`config.mk`:
```
export PLATFORM = ihp-sg13g2
export DESIGN_NAME = result_converter_pipe
export DESIGN_NICKNAME = d
export VERILOG_FILES = /design/src/rtl/result_converter_pipe.sv
export SDC_FILE = /design/constraint.sdc
export NUM_CORES = 1
export LEC_CHECK = 0
export ABC_AREA = 1
export BUFFER_PORTS_ARGS = -buffer_cell sg13g2_buf_2
export CAP_MARGIN = 20
export CORE_MARGIN = 22
export CORE_UTILIZATION = 45
export DETAILED_ROUTE_END_ITERATION = 12
export PLACE_DENSITY = 0.69
export SKIP_LAST_GASP = 1
export SYNTH_ARGS = -nofsm -noshare
export SYNTH_HDL_FRONTEND = slang
export SYNTH_SLANG_ARGS = --single-unit
```
`constraint.sdc`:
```
create_clock -name clk -period 5 [get_ports clk]
set_input_delay 1 -clock clk [delete_from_list [all_inputs] [get_ports clk]]
set_output_delay 1 -clock clk [all_outputs]
set_load 0.01 [all_outputs]
```
`src/rtl/result_converter_pipe.sv`:
```
// result_converter_pipe: three-stage quadrant fold + fixed-point to IEEE-754
// single converter for the CORDIC sin/cos results, with valid/ready flow control.
//   S1: quadrant fold from the flips code, split into sign and magnitude.
//   S2: leading-one detect and normalise the magnitude to the MSB.
//   S3: round (or truncate) and pack into sign/exponent/mantissa.
// Build option: define RESULT_CONVERTER_PIPE_RNE_EN for round-to-nearest-even;
// without it the mantissa is truncated.
module result_converter_pipe #(
    parameter int WIDTH = 32,
    parameter int FRAC  = 31
) (
    input  logic             clk,
    input  logic             rst,
    input  logic             in_valid,
    output logic             in_ready,
    input  logic [2:0]       flips,
    input  logic [WIDTH-1:0] sin_in,
    input  logic [WIDTH-1:0] cos_in,
    output logic             out_valid,
    input  logic             out_ready,
    output logic [31:0]      sin_out,
    output logic [31:0]      cos_out,
    output logic             bad_flips
);
    localparam int PW = $clog2(WIDTH);
    localparam int EW = WIDTH + 24;

    // One extra bit so that negating the most negative input stays exact.
    typedef logic signed [WIDTH:0] wide_t;

    typedef struct packed {
        logic             sign;
        logic [WIDTH-1:0] mag;
    } s1_ch_t;

    typedef struct packed {
        logic             sign;
        logic             zero;
        logic [PW-1:0]    pos;
        logic [WIDTH-1:0] mag;
    } s2_ch_t;

    function automatic s1_ch_t to_sign_mag(input wide_t v);
        s1_ch_t r;
        r.sign = v[WIDTH];
        r.mag  = WIDTH'(v[WIDTH] ? -v : v);
        return r;
    endfunction

    // Leading-one position and shift so that the leading one lands on the MSB.
    function automatic s2_ch_t normalize(input s1_ch_t c);
        s2_ch_t        r;
        logic [PW-1:0] pos;
        pos = '0;
        for (int i = 0; i < WIDTH; i++) begin
            if (c.mag[i]) pos = PW'(i);
        end
        r.sign = c.sign;
        r.zero = (c.mag == '0);
        r.pos  = pos;
        r.mag  = c.mag << (PW'(WIDTH - 1) - pos);
        return r;
    endfunction

`ifdef RESULT_CONVERTER_PIPE_RNE_EN
    // Selects every bit of the padded word that lies below the guard bit.
    localparam logic [EW-1:0] STICKY_MASK = (EW'(1) << (WIDTH - 1)) - EW'(1);
`endif

    // Pack a normalised channel; zero padding covers inputs narrower than 24 bits.
    function automatic logic [31:0] pack(input s2_ch_t c);
        logic [EW-1:0] ext;
        logic [22:0]   mant;
        logic [7:0]    bexp;
`ifdef RESULT_CONVERTER_PIPE_RNE_EN
        logic          guard;
        logic          sticky;
`endif
        ext  = {c.mag, 24'd0};
        mant = 23'(ext >> WIDTH);
        bexp = 8'(int'(c.pos) - FRAC + 127);
`ifdef RESULT_CONVERTER_PIPE_RNE_EN
        guard  = ext[WIDTH-1];
        sticky = |(ext & STICKY_MASK);
        if (guard && (sticky || mant[0])) begin
            if (&mant) begin
                mant = '0;
                bexp = bexp + 8'd1;
            end else begin
                mant = mant + 23'd1;
            end
        end
`endif
        return c.zero ? 32'h0000_0000 : {c.sign, bexp, mant};
    endfunction

    logic   s1_valid_q, s1_valid_d, s2_valid_q, s2_valid_d, s3_valid_q, s3_valid_d;
    logic   s1_bad_q, s1_bad_d, s2_bad_q, s2_bad_d, bad_flips_q, bad_flips_d;
    s1_ch_t s1_sin_q, s1_sin_d, s1_cos_q, s1_cos_d;
    s2_ch_t s2_sin_q, s2_sin_d, s2_cos_q, s2_cos_d;
    logic [31:0] sin_out_q, sin_out_d, cos_out_q, cos_out_d;
    logic   s2_load, s3_load;
    wide_t  s_w, c_w, c_abs, sin_f, cos_f;
    logic   fold_bad;

    // Combinational ready chain: a stage loads when it is empty or its contents move on.
    always_comb begin
        s3_load  = !s3_valid_q || out_ready;
        s2_load  = !s2_valid_q || s3_load;
        in_ready = !s1_valid_q || s2_load;
    end

    // S1: quadrant fold of the incoming sample.
    // NOTE: every always_comb output gets a default first, so no path can infer a latch.
    always_comb begin
        s_w      = {sin_in[WIDTH-1], sin_in};
        c_w      = {cos_in[WIDTH-1], cos_in};
        c_abs    = c_w[WIDTH] ? -c_w : c_w;
        sin_f    = s_w;
        cos_f    = c_abs;
        fold_bad = 1'b0;
        case (flips)
            3'b000: ;
            3'b001: begin sin_f = -c_abs; cos_f = s_w;    end
            3'b111: begin sin_f = c_abs;  cos_f = -s_w;   end
            3'b010,
            3'b110: begin sin_f = -s_w;   cos_f = -c_abs; end
            default: fold_bad = 1'b1;
        endcase

        s1_valid_d = s1_valid_q;
        s1_bad_d   = s1_bad_q;
        s1_sin_d   = s1_sin_q;
        s1_cos_d   = s1_cos_q;
        if (in_ready) begin
            s1_valid_d = in_valid;
            if (in_valid) begin
                s1_bad_d = fold_bad;
                s1_sin_d = to_sign_mag(sin_f);
                s1_cos_d = to_sign_mag(cos_f);
            end
        end
    end

    // S2: normalisation of both channels.
    always_comb begin
        s2_valid_d = s2_valid_q;
        s2_bad_d   = s2_bad_q;
        s2_sin_d   = s2_sin_q;
        s2_cos_d   = s2_cos_q;
        if (s2_load) begin
            s2_valid_d = s1_valid_q;
            if (s1_valid_q) begin
                s2_bad_d = s1_bad_q;
                s2_sin_d = normalize(s1_sin_q);
                s2_cos_d = normalize(s1_cos_q);
            end
        end
    end

    // S3: round and pack; contents hold while the consumer stalls.
    always_comb begin
        s3_valid_d  = s3_valid_q;
        bad_flips_d = bad_flips_q;
        sin_out_d   = sin_out_q;
        cos_out_d   = cos_out_q;
        if (s3_load) begin
            s3_valid_d = s2_valid_q;
            if (s2_valid_q) begin
                bad_flips_d = s2_bad_q;
                sin_out_d   = pack(s2_sin_q);
                cos_out_d   = pack(s2_cos_q);
            end
        end
    end

    // Pipeline registers; reset drops every in-flight sample at once.
    // NOTE: state is updated with non-blocking assignments so all stages see pre-edge values.
    always_ff @(posedge clk or posedge rst) begin
        if (rst) begin
            s1_valid_q  <= 1'b0;
            s2_valid_q  <= 1'b0;
            s3_valid_q  <= 1'b0;
            s1_bad_q    <= 1'b0;
            s2_bad_q    <= 1'b0;
            bad_flips_q <= 1'b0;
            s1_sin_q    <= '0;
            s1_cos_q    <= '0;
            s2_sin_q    <= '0;
            s2_cos_q    <= '0;
            sin_out_q   <= '0;
            cos_out_q   <= '0;
        end else begin
            s1_valid_q  <= s1_valid_d;
            s2_valid_q  <= s2_valid_d;
            s3_valid_q  <= s3_valid_d;
            s1_bad_q    <= s1_bad_d;
            s2_bad_q    <= s2_bad_d;
            bad_flips_q <= bad_flips_d;
            s1_sin_q    <= s1_sin_d;
            s1_cos_q    <= s1_cos_d;
            s2_sin_q    <= s2_sin_d;
            s2_cos_q    <= s2_cos_d;
            sin_out_q   <= sin_out_d;
            cos_out_q   <= cos_out_d;
        end
    end

    assign out_valid = s3_valid_q;
    assign sin_out   = sin_out_q;
    assign cos_out   = cos_out_q;
    assign bad_flips = bad_flips_q;

endmodule

```
Word-level counts from Yosys, hierarchy flattened:

Index checks and enable logic that the tools add are counted.

* flip-flop bits (word level): 212
* word-level logic and storage cells: 125
* output and inout bits: 67
* bits of input ports: 71

* multiplexer cells: 74
* shift-type cells: 2
* $add $sub $neg: 11
* equality and inequality tests: 4
* reduce and logical (&&, ||, !) cells: 14

Operator list (count)
* 5-bit two-way mux: 64
* 33-bit case mux with 3 select lines: 2
* 32-bit two-way mux: 4
* 32-bit negation with 33-bit output: 2
* 32-bit zero test: 2
* 32-bit negation: 2
* 32-bit by 5-bit left shift with 31-bit output: 2
* 33-bit two-way mux: 1
* 33-bit negation: 1
* 6-bit by 8-bit adder with 8-bit output, second input constant: 2
* 5-bit by 5-bit subtractor with 6-bit output, second input constant: 2
* 5-bit subtractor, first input constant: 2
* 3-bit equality test, second input constant: 2
* 2-bit AND reduction: 3
* 5-bit OR reduction: 1
* 3-bit by 1-bit equality test with 1-bit output, second input constant: 1
* 3-bit by 2-bit equality test with 1-bit output, second input constant: 1
* 1-bit zero test: 3
* 3-bit zero test: 1
* 1-bit logical OR: 3
* 1-bit two-way mux: 3
* 2-bit OR reduction: 1

Depth between registers and ports, before layout:

Gate-level depths: netlist of run 1.

* word-level depth: 35
* gate-level depth with buffers: 38

Worst setup path after synthesis of run 1:

Ideal clock, no wire load.

* path type: input port to flip-flop
* start: in cos_in[0]
* end: reg s1_cos_q[11] (netlist name)
* path slack: 1.325 ns
* cell stages on the path: 27
* buffers on the path: 6
* arrival time: 3.549 ns
* data required time: 4.874 ns
* cell sequence: buf_8 -> nor2_2 -> nand2_2 -> nor2_2 -> nand2_2 -> nor2_2 -> nand3_1 -> buf_4 -> nor2_2 -> nand4_1 -> nor3_2 -> nand4_1 -> nor3_2 -> nand4_1 -> buf_4 -> nor2_2 -> nand3_1 -> buf_4 -> nor2_2 -> nand3_1 -> a22oi_1 -> nand2_2 -> buf_4 -> buf_16 -> o21ai_1 -> xor2_1 -> a21oi_1

* word-level cells in the longest chain between the ends: 6

RTL lines
* from (decl): RTL line 18 `input logic [WIDTH-1:0] cos_in,`
* 32-bit negation with 33-bit output: RTL line 118 `c_abs = c_w[WIDTH] ? -c_w : c_w;`
* 33-bit two-way mux *: RTL line 118
* 33-bit negation: RTL line 127 `3'b110: begin sin_f = -s_w; cos_f = -c_abs; end`
* 33-bit case mux with 3 select lines *: RTL line 122 `case (flips)`
* 32-bit negation: RTL line 46 `r.mag = WIDTH'(v[WIDTH] ? -v : v);`
* 32-bit two-way mux *: RTL line 46
* to (signal assigned): RTL line 201 `s1_cos_q <= s1_cos_d;`
* to (decl): RTL line 99 `s1_ch_t s1_sin_q, s1_sin_d, s1_cos_q, s1_cos_d;`

Mark *: on every way between the ends. The rest lies on a longest branch, timed or not.
A chain may end at the register's enable or synchronous reset.

Final worst setup path of run 1:

* start: in cos_in[0]
* end: reg s1_cos_q[9] (netlist name)

The elaborated chain is that of the path after synthesis.

==> results of run 1 <==
stage by stage:
stage / hold WS (ps) / util / total power, W
detailed placement: 281 / 0.471 / 0.00478
CTS: 278 / 0.495 / 0.00624
global route: 300 / 0.495 / 0.00658
global placement: 279 / 0.471 / 0.00474
finish: 287 / 0.495 / 0.00622
floorplan: 267 / - / 0.00419
worst max-delay path by stage:
stage | endpoint | start | cells past startpoint | slack, ps
after floorplan | bad_flips$_DFFE_PP0P_ | rst | 1 | 540
after global placement | s1_sin_q[8]$_DFFE_PP0P_ | sin_in[0] | 24 | 500
after detailed placement | s1_sin_q[1]$_DFFE_PP0P_ | cos_in[0] | 25 | 340
after CTS | s1_cos_q[9]$_DFFE_PP0P_ | cos_in[0] | 25 | 730
after global routing | s1_sin_q[1]$_DFFE_PP0P_ | sin_in[0] | 24 | 220
final | s1_cos_q[9]$_DFFE_PP0P_ | cos_in[0] | 25 | 690
cell usage in the layout, fill, tap and decap left out, types with 5 or more instances in the layout:
cell / synthesis / routed
nand2_1: 644 / 644
nand3_1: 379 / 379
inv_1: 244 / 244
nor2_1: 229 / 229
dfrbpq_1: 192 / 192
buf_1: 164 / 186
a21oi_1: 167 / 167
buf_2: 10 / 137
o21ai_1: 136 / 136
xnor2_1: 64 / 64
nand2b_1: 36 / 36
buf_8: 3 / 33
xor2_1: 29 / 29
and2_1: 27 / 27
nor2b_1: 26 / 26
nand4_1: 17 / 17
buf_16: 1 / 16
nor3_1: 15 / 15
nor2_2: 12 / 12
nand2_2: 11 / 11
nor3_2: 11 / 11
a221oi_1: 11 / 11
nor4_1: 8 / 8
nand3b_1: 7 / 7
a21o_1: 6 / 6
a22oi_1: 5 / 5
power groups by stage:
stage	logic, W	clock network (W)	registers, W
3_5_place_dp	0.00181	0	0.00297
3_3_place_gp	0.00178	0	0.00296
2_1_floorplan	0.00126	0	0.00293
6_report	0.00182	0.00144	0.00296
5_1_grt	0.00206	0.00152	0.00300
4_1_cts	0.00182	0.00146	0.00296
area by class of cell:
type,count,area share
multi-input combinational,1849,0.519
sequential,192,0.304
timing repair buffer,324,0.0843
clock buffer,49,0.0486
inverter,247,0.0437
tie,2,0.000469
routing by layer:
layer,global-route usage,up-vias
Metal5,0,-
Metal4,0.00105,2
Metal3,0.167,370
Metal2,0.216,7437
Metal1,-,8432
cells in the mapped netlist:
master	count
a21o_1	6
a21oi_1	167
a221oi_1	11
a22oi_1	5
and2_1	27
and3_1	3
buf_1	164
buf_16	1
buf_2	10
buf_4	8
buf_8	3
dfrbpq_1	192
inv_1	244
inv_2	3
mux2_1	3
nand2_1	644
nand2_2	11
nand2b_1	36
nand2b_2	1
nand3_1	379
nand3b_1	7
nand4_1	17
nor2_1	229
nor2_2	12
nor2b_1	26
nor2b_2	1
nor3_1	15
nor3_2	11
nor4_1	8
nor4_2	1
o21ai_1	136
tielo	1
xnor2_1	64
xor2_1	29
kinds of logic (layout without fill, tap and decap cells):
kind of cell | count (synthesis) | after routing
buffers and inverters | 433 | 620
muxes | 3 | 3
AOI/OAI and AO/OA | 325 | 325
DFF | 192 | 192
and+or+nand+nor | 1428 | 1428
other | 1 | 2
xor gates and xnor gates | 93 | 93
sequential cells by signal, summed over array words and instances (netlist names):
| register | count |
|---|---|
| s1_cos_q | 33 |
| s1_valid_q | 1 |
| s2_valid_q | 1 |
| s1_sin_q | 33 |
| s2_sin_q | 30 |
| cos_out | 30 |
| s1_bad_q | 1 |
| s2_cos_q | 30 |
| sin_out | 30 |
| bad_flips | 1 |
| s2_bad_q | 1 |
| out_valid | 1 |
critical path, cell delays in order:
cell and delay (ps):
buf_2 70, nor2_2 110, nand2_2 100, nor2_2 100, nand2_2 110, nor2_2 130
nand3_1 200, nor2_2 120, nand4_1 210, nor3_2 190, nand4_1 250, nor3_2 140
nand4_1 110, buf_1 150, nor2_2 90, nand3_1 190, nor2_2 170, nand3_1 140
a22oi_1 190, nand2_2 160, buf_1 170, buf_1 170, o21ai_1 80, xnor2_1 120
a21oi_1 70
==> results.txt, run 1 <==
----------------------------------------------------
[STA]
  RSZ-0062 raised after global routing ... false
  Final number of max-transition violations ... 0
  Post-Route Skew ... 10.6 ps
  Count of final hold-check violations ... 0
  Worst-Margin Slew ... 463 ps
  Final setup violation count ... 0
  Post-route fraction of the period consumed by the critical path ... 0.862
  Number of max-fanout violations in the final report ... 1
  Slew Limit Headroom ... 0.815
  Minimum clock period after layout ... 4310 ps
  Fmax ... 232 MHz
  Final Worst Setup Slack ... 689 ps
  Total negative slack ... 0 ps

[Worst hold path]
  Sink of the worst hold path ... sin_out[5]$_DFFE_PP0P_
  Worst min-delay path class ... flop to flop
  Hold Crit Depth ... 2
  Hold path start ... sin_out[5]$_DFFE_PP0P_

[Routing]
  Initial DRT Pass Iterations ... 5
  Total Metal4 wirelength after detailed routing ... 2.24 mm
  Routed wire length per instance ... 23.7 µm
  Detail-routed via count per cell ... 6.10
  Detailed-routed wire length on Metal3 ... 31.0 mm
  Uppermost signal routing layer after detailed routing ... Metal5
  Remaining antenna violation count ... 0
  Routed length on Metal2 ... 29.8 mm
  1st-iter DRT viols ... 914
  Remaining design rule violation count ... 0
  Total wire length ... 63.1 mm
  Vias after detailed routing ... 16200

[Final layout]
  Antenna Cells ... 0
  Final standard cell area without fillers ... 30900 µm²
  Area taken by multi-input logic gates ... 16000 µm²
  Storage cell area ... 9410 µm²
  Filler-free cell count of the finished design ... 2663
  Final #Nets ... 2736
  Synth-to-Final Area Change ... 9.20%
  Ratio of cells with drive above 1 in the final layout ... 0.0852
  Number of fill cells in the layout ... 3846

[Floorplan]
  Well tap count ... 0
  Die outline height ... 295 µm
  Floorplan Core Area ... 62500 µm²
  Top Ports ... 138
  DIE AREA ... 86900 µm²
  Overall die width ... 295 µm
  Initial Util ... 0.453
  Cell Rows ... 66

[Synthesis]
  Compound-cell area share of the yosys netlist ... 0.107
  Number of distinct standard cells referenced by the synthesized netlist ... 34
  Share of the synthesized area in the top cell type ... 0.332
  Cell taking the most area after synthesis ... dfrbpq_1
  Register area share after synthesis ... 0.332
  Simple-gate portion of the synthesized area ... 0.410
  Cells after Synth ... 2475
  Cell types with the largest area share after synthesis ... dfrbpq_1, nand2_1, nand3_1, nor2_1, a21oi_1
  Synth warn ... 1
  Syn avg cell area ... 11.4 µm²
  Post-synthesis sequential element count ... 192
  Combined area of all synthesized cells ... 28300 µm²
  Mux contribution to synthesized area ... 0.00192
  Share of the synthesized netlist area taken by xor and xnor gates ... 0.0477
  Largest family of logic cells by synthesized area ... simple AND/OR/NAND/NOR gates

[Worst setup path]
  CP Data Arrival Time ... 4560 ps
  Worst setup slack for register-to-register paths ... 2190 ps
  Startpoint of the most critical register-to-register path ... s1_sin_q[6]$_DFFE_PP0P_
  Worst Reg-to-Reg Cells ... 35
  Worst Path Max Fanout ... 8
  Required time reported for the critical path endpoint ... 5250 ps
  Kind of capture point of the worst setup path ... flop
  Critical path class ... input pin to flop
  End of the worst register-to-register path ... s2_sin_q[21]$_DFFE_PP0P_
  Element type at the critical path start ... input pin

[Power]
  Clock power share ... 0.232
  Pint ... 0.00435 W
  Areal power density over the cells ... 201 nW/µm²
  Comb pwr share ... 0.293
  Peak supply drop ... 0.00699 V
  Relative contribution of sequential cells to total power ... 0.475
  Pleak ... 2100 nW
  Net switching power ... 0.00187 W
  Switching power share of the total ... 0.300

[Global routing]
  Number of antenna violations at the first check in global routing ... 0
  Remaining global-route overflow ... 0
  Maximum number of pins on one net before global-route repair ... 17
  GRT Total Usage ... 0.0948
  First-pass GRT wire length ... 100 mm
  Number of global-route vias before repair ... 16300

[Clock network]
  Resized cells post-CTS ... 0
  Clock tree sinks ... 192
  Buffers inserted during post-CTS setup optimization ... 0
  CTS buffer count ... 49
  Deepest level of the CTS H-tree ... 5
  CTS Buffer Depth ... 3
  Cell chosen for the clock root ... buf_8
  CTS Hold Buffers Added ... 0
  Clock insertion delay at the later pin of the skew report ... 380 ps
  Clock-pin slew on the worst setup and hold paths ... 30 ps
  TritonCTS clock tree ... done

[Status]
  Outcome ... complete, but fails checks
  Failing checks ... max-fanout violations

[Placed design]
  Placed instance area ... 29400 µm²
  Setup Slack @ Placement ... 336 ps
  Instance count after placement with tap cells included ... 2614
  HPWL after detailed placement ... 51.7 mm
  IO buf count ... 135
  Placer's final routability congestion estimate ... 0.515

[Flow run]
  MaxCap Viol Count ... 0

----------------------------------------------------
Power figures use the tool's default switching activity.
==> run 2: changes to the inputs <==
--- a/config.mk
+++ b/config.mk
@@ -11,7 +11,6 @@
 export CORE_MARGIN = 22
 export CORE_UTILIZATION = 45
 export DETAILED_ROUTE_END_ITERATION = 12
-export PLACE_DENSITY = 0.69
 export SKIP_LAST_GASP = 1
 export SYNTH_ARGS = -nofsm -noshare
 export SYNTH_HDL_FRONTEND = slang
==> results.txt, run 2 (synthesized netlist as in run 1, its figures left out) <==
----------------------------------------------------
[Global routing]
  Metal2 global-route usage ... 0.213
  GR Util Metal3 ... 0.166
  Remaining global-route overflow ... 0
  Global routing usage on Metal4 ... 0.000250
  First-pass GRT wire length ... 98.7 mm
  Number of antenna violations at the first check in global routing ... 0
  Number of global-route vias before repair ... 16300
  GRT Total Usage ... 0.0937
  Top Usage Layer GRT ... Metal2
  Maximum number of pins on one net before global-route repair ... 17

[Worst setup path]
  Startpoint of the most critical register-to-register path ... s1_cos_q[2]$_DFFE_PP0P_
  Crit-path most repeated cell ... nor2_2
  Crit path max-delay cell type ... nand4_1
  Required time reported for the critical path endpoint ... 5250 ps
  CP Data Arrival Time ... 4560 ps
  Element type at the critical path start ... input pin
  End of the worst register-to-register path ... s2_cos_q[13]$_DFFE_PP0P_
  Worst setup slack for register-to-register paths ... 2160 ps
  Critical path class ... input pin to flop
  Kind of capture point of the worst setup path ... flop
  CP startpoint ... cos_in[0]
  Highest cell delay on the worst timing path ... 260 ps
  Worst Reg-to-Reg Cells ... 35
  Critical path destination ... s1_cos_q[9]$_DFFE_PP0P_
  Worst Path Max Fanout ... 8

[Status]
  Failing checks ... max-fanout violations
  Outcome ... complete, but fails checks

[Floorplan]
  Die outline height ... 295 µm
  Initial Util ... 0.453
  Cell Rows ... 66
  DIE AREA ... 86900 µm²
  Floorplan Core Area ... 62500 µm²
  Overall die width ... 295 µm
  Well tap count ... 0
  Top Ports ... 138

[Final layout]
  Ratio of cells with drive above 1 in the final layout ... 0.0841
  Largest registers ranked by flip-flop count ... s1_cos_q (33), s1_sin_q (33)
  Most frequent cells in the layout ... nand2_1, nand3_1, inv_1, nor2_1, dfrbpq_1
  Number of fill cells in the layout ... 3913
  Most common library cell in the layout ignoring fill and taps ... nand2_1
  Final #Nets ... 2736
  Synth-to-Final Area Change ... 9.16%
  Final standard cell area without fillers ... 30900 µm²
  Antenna Cells ... 0

[Clock network]
  TritonCTS clock tree ... done
  Buffers inserted during post-CTS setup optimization ... 0
  CTS Hold Buffers Added ... 0
  Clock tree sinks ... 192
  CTS Buffer Depth ... 3
  Clock insertion delay at the later pin of the skew report ... 380 ps
  Deepest level of the CTS H-tree ... 5
  Cell chosen for the clock root ... buf_8
  Resized cells post-CTS ... 0
  CTS buffer count ... 49
  Clock-pin slew on the worst setup and hold paths ... 30 ps

[Routing]
  Initial DRT Pass Iterations ... 5
  1st-iter DRT viols ... 716
  Detail-routed via count per cell ... 6.01
  Remaining design rule violation count ... 0
  Total wire length ... 62.3 mm
  Routed wire length per instance ... 23.4 µm
  Remaining antenna violation count ... 0
  Vias after detailed routing ... 16000

[Worst hold path]
  Hold path start ... sin_out[9]$_DFFE_PP0P_
  Worst min-delay path class ... flop to flop

[STA]
  Count of final hold-check violations ... 0
  Final Worst Setup Slack ... 690 ps
  Final number of max-transition violations ... 0
  Total negative slack ... 0 ps
  Post-route fraction of the period consumed by the critical path ... 0.862
  Final setup violation count ... 0
  Number of max-fanout violations in the final report ... 1
  Minimum clock period after layout ... 4310 ps
  RSZ-0062 raised after global routing ... false
  Post-Route Skew ... 10.8 ps
  Worst-Margin Slew ... 402 ps
  Slew Limit Headroom ... 0.840
  Fmax ... 232 MHz

[Power]
  Peak supply drop ... 0.00622 V
  Power, Total ... 0.00621 W
  Pleak ... 2080 nW
  Areal power density over the cells ... 201 nW/µm²

[Flow run]
  MaxCap Viol Count ... 0

[Placed design]
  Setup Slack @ Placement ... 379 ps
  Placed instance area ... 29400 µm²
  Placer's final routability congestion estimate ... 0.514
  HPWL after detailed placement ... 51.5 mm
  IO buf count ... 135

----------------------------------------------------
-- run 2: metrics by stage --
stage          hold WS (ps)  std cells   util
6_report                286       2663  0.494
5_1_grt                 287       2663  0.494
4_1_cts                 269       2663  0.494
3_5_place_dp            281       2614  0.470
3_3_place_gp            279       2614  0.470
2_1_floorplan           267       2476      -
-- run 2: per-layer routing --
metal / wire length (µm) / vias up
Metal5: 4 / -
Metal4: 1610 / 2
Metal3: 30600 / 306
Metal2: 30000 / 7270
Metal1: - / 8439
-- run 2: cell type report --
class	instances	area, µm²	share of cell area
clock buffer	49	1500	0.0487
timing repair buffer	324	2600	0.0840
tie	2	14.5	0.000470
multi-input combinational	1849	16000	0.519
sequential	192	9410	0.304
inverter	247	1350	0.0437
-- run 2: critical path: cells and delay by family --
kind                   cells  cell delay, ps
AND/OR/NAND/NOR           17            2560
AO/OA/AOI/OAI              3             340
XOR/XNOR                   1             110
buffers and inverters      4             570
-- run 2: worst min path at each step --
| stage | endpoint | slack (ps) | depth (start not counted) |
|---|---|---|---|
| floorplan | s2_cos_q[15]$_DFFE_PP0P_ | 270 | 2 |
| global placement | sin_out[23]$_DFFE_PP0P_ | 280 | 2 |
| detailed placement | sin_out[23]$_DFFE_PP0P_ | 280 | 2 |
| CTS | sin_out[20]$_DFFE_PP0P_ | 270 | 2 |
| global route | sin_out[20]$_DFFE_PP0P_ | 290 | 2 |
| finish | sin_out[9]$_DFFE_PP0P_ | 290 | 2 |
-- run 2: power breakdown --
part           internal (W)  switching, W
clock network      0.000950      0.000486
registers           0.00274      0.000215
logic              0.000665       0.00115
==> run 3: changes to the inputs <==
--- a/config.mk
+++ b/config.mk
@@ -11,6 +11,8 @@
 export CORE_MARGIN = 22
 export CORE_UTILIZATION = 45
 export DETAILED_ROUTE_END_ITERATION = 12
+export MAX_ROUTING_LAYER = Metal4
+export RECOVER_POWER = 25
 export SKIP_LAST_GASP = 1
 export SYNTH_ARGS = -nofsm -noshare
 export SYNTH_HDL_FRONTEND = slang
==> results.txt, run 3 (synthesized netlist as in run 1, its figures left out) <==
----------------------------------------------------
[Status]
  Outcome ... complete, but fails checks
  Failing checks ... max-fanout violations

[Floorplan]
  Floorplan Core Area ... 62500 µm²
  Cell Rows ... 66
  Initial Util ... 0.453
  Die outline height ... 295 µm
  Overall die width ... 295 µm
  DIE AREA ... 86900 µm²
  Top Ports ... 138
  Well tap count ... 0

[Power]
  Pleak ... 2080 nW
  Peak supply drop ... 0.00621 V
  Power, Total ... 0.00619 W
  Areal power density over the cells ... 200 nW/µm²
  Comb pwr share ... 0.291
  Pint ... 0.00434 W
  Relative contribution of sequential cells to total power ... 0.477
  Switching power share of the total ... 0.299
  Clock power share ... 0.232
  Net switching power ... 0.00185 W

[STA]
  Fmax ... 232 MHz
  RSZ-0062 raised after global routing ... false
  Post-Route Skew ... 9.85 ps
  Final setup violation count ... 0
  Worst-Margin Slew ... 408 ps
  Worst hold slack ... 284 ps
  Count of final hold-check violations ... 0
  Number of max-fanout violations in the final report ... 1
  Post-route fraction of the period consumed by the critical path ... 0.863
  Total negative slack ... 0 ps
  Final number of max-transition violations ... 0
  Slew Limit Headroom ... 0.837
  Minimum clock period after layout ... 4320 ps

[Routing]
  Total Metal4 wirelength after detailed routing ... 1.45 mm
  Vias after detailed routing ... 16000
  1st-iter DRT viols ... 654
  Detailed-routed wire length on Metal3 ... 30.7 mm
  Total wire length ... 62.2 mm
  Detail-routed via count per cell ... 5.99
  Initial DRT Pass Iterations ... 5
  Remaining antenna violation count ... 0
  Routed length on Metal2 ... 30.1 mm
  Remaining design rule violation count ... 0
  Routed wire length per instance ... 23.4 µm

[Final layout]
  Most common library cell in the layout ignoring fill and taps ... nand2_1
  Final #Nets ... 2736
  Synth-to-Final Area Change ... 9.02%
  Storage cell area ... 9410 µm²
  Largest registers ranked by flip-flop count ... s1_cos_q (33), s1_sin_q (33)
  Most frequent cells in the layout ... nand2_1, nand3_1, inv_1, nor2_1, buf_1
  Ratio of cells with drive above 1 in the final layout ... 0.0759
  Number of fill cells in the layout ... 3923
  Area taken by multi-input logic gates ... 16000 µm²
  Antenna Cells ... 0

[Clock network]
  Deepest level of the CTS H-tree ... 5
  Cell chosen for the clock root ... buf_8
  Clock tree sinks ... 192
  Clock-pin slew on the worst setup and hold paths ... 30 ps
  CTS Buffer Depth ... 3
  TritonCTS clock tree ... done
  Clock insertion delay at the later pin of the skew report ... 380 ps
  CTS Hold Buffers Added ... 0
  Resized cells post-CTS ... 0
  Buffers inserted during post-CTS setup optimization ... 0
  CTS buffer count ... 49

[Worst setup path]
  Worst Reg-to-Reg Cells ... 35
  Required time reported for the critical path endpoint ... 5250 ps
  Element type at the critical path start ... input pin
  Worst Path Max Fanout ... 8
  Kind of capture point of the worst setup path ... flop
  CP Data Arrival Time ... 4560 ps
  Critical path class ... input pin to flop

[Worst hold path]
  Hold Crit Depth ... 2
  Worst min-delay path class ... flop to flop

[Global routing]
  Number of global-route vias before repair ... 16400
  Number of antenna violations at the first check in global routing ... 0
  Global routing usage on Metal4 ... 0.000250
  Metal2 global-route usage ... 0.214
  Remaining global-route overflow ... 0
  Top Usage Layer GRT ... Metal2
  GR Util Metal3 ... 0.165
  GRT Total Usage ... 0.130
  Maximum number of pins on one net before global-route repair ... 17
  First-pass GRT wire length ... 98.8 mm

[Placed design]
  IO buf count ... 135
  Placer's final routability congestion estimate ... 0.636
  HPWL after detailed placement ... 51.5 mm

[Flow run]
  MaxCap Viol Count ... 0

----------------------------------------------------
[run 3: cell count changes in the layout (fill, tap and decap cells not counted)]
cell,previous run,this run
buf_1,189,211
buf_2,135,113
[run 3: final timing paths]
| kind | startpoint | to | slack, ps |
|---|---|---|---|
| worst max-delay path | cos_in[0] | s1_cos_q[9]$_DFFE_PP0P_ | 680 |
| max in group asynchronous | rst | s1_sin_q[18]$_DFFE_PP0P_ | 2830 |
| min in group asynchronous | rst | bad_flips$_DFFE_PP0P_ | 950 |
| worst min-delay path | sin_out[5]$_DFFE_PP0P_ | sin_out[5]$_DFFE_PP0P_ | 280 |
| worst min register to register | sin_out[5]$_DFFE_PP0P_ | sin_out[5]$_DFFE_PP0P_ | 280 |
| worst max register to register | s1_cos_q[2]$_DFFE_PP0P_ | s2_cos_q[12]$_DFFE_PP0P_ | 2140 |
[run 3: stage by stage]
step,instances,utilization,instance area [µm²],setup WS [ps]
after global placement,2614,0.470,29400,486
after floorplan,2476,-,28300,535
final,2663,0.494,30900,684
after CTS,2663,0.494,30900,775
after detailed placement,2614,0.470,29400,379
after global routing,2663,0.494,30900,264
[run 3: final cells by class]
type,count,area share
clock buffers,49,0.0487
inverters,247,0.0437
multi-input cells,1849,0.520
repair buffers,324,0.0828
tie cells,2,0.000470
flip-flops and latches,192,0.305
[run 3: metal layers]
layer	vias up	part of all wire
Metal1	8432	-
Metal2	7265	0.48
Metal3	254	0.49
Metal4	0	0.023
Metal5	-	0
[run 3: worst max-delay path: stages]
cell     delay (ps)
buf_2            80
nor2_2          120
nand2_2          90
nor2_2           90
nand2_2         110
nor2_2          120
nand3_1         180
nor2_2          120
nand4_1         240
nor3_2          190
nand4_1         260
nor3_2          150
nand4_1         110
buf_1           150
nor2_2           90
nand3_1         200
nor2_2          190
nand3_1         130
a22oi_1         190
nand2_2         160
buf_1           170
buf_1           170
o21ai_1          80
xnor2_1         110
a21oi_1          70
[run 3: power groups by stage]
stage               Combinational [W]  Sequential, W  Clock, W
floorplan                     0.00126        0.00293         0
detailed placement            0.00181        0.00297         0
global route                  0.00204        0.00299   0.00152
global placement              0.00178        0.00296         0
CTS                           0.00182        0.00296   0.00146
finish                        0.00180        0.00295   0.00144
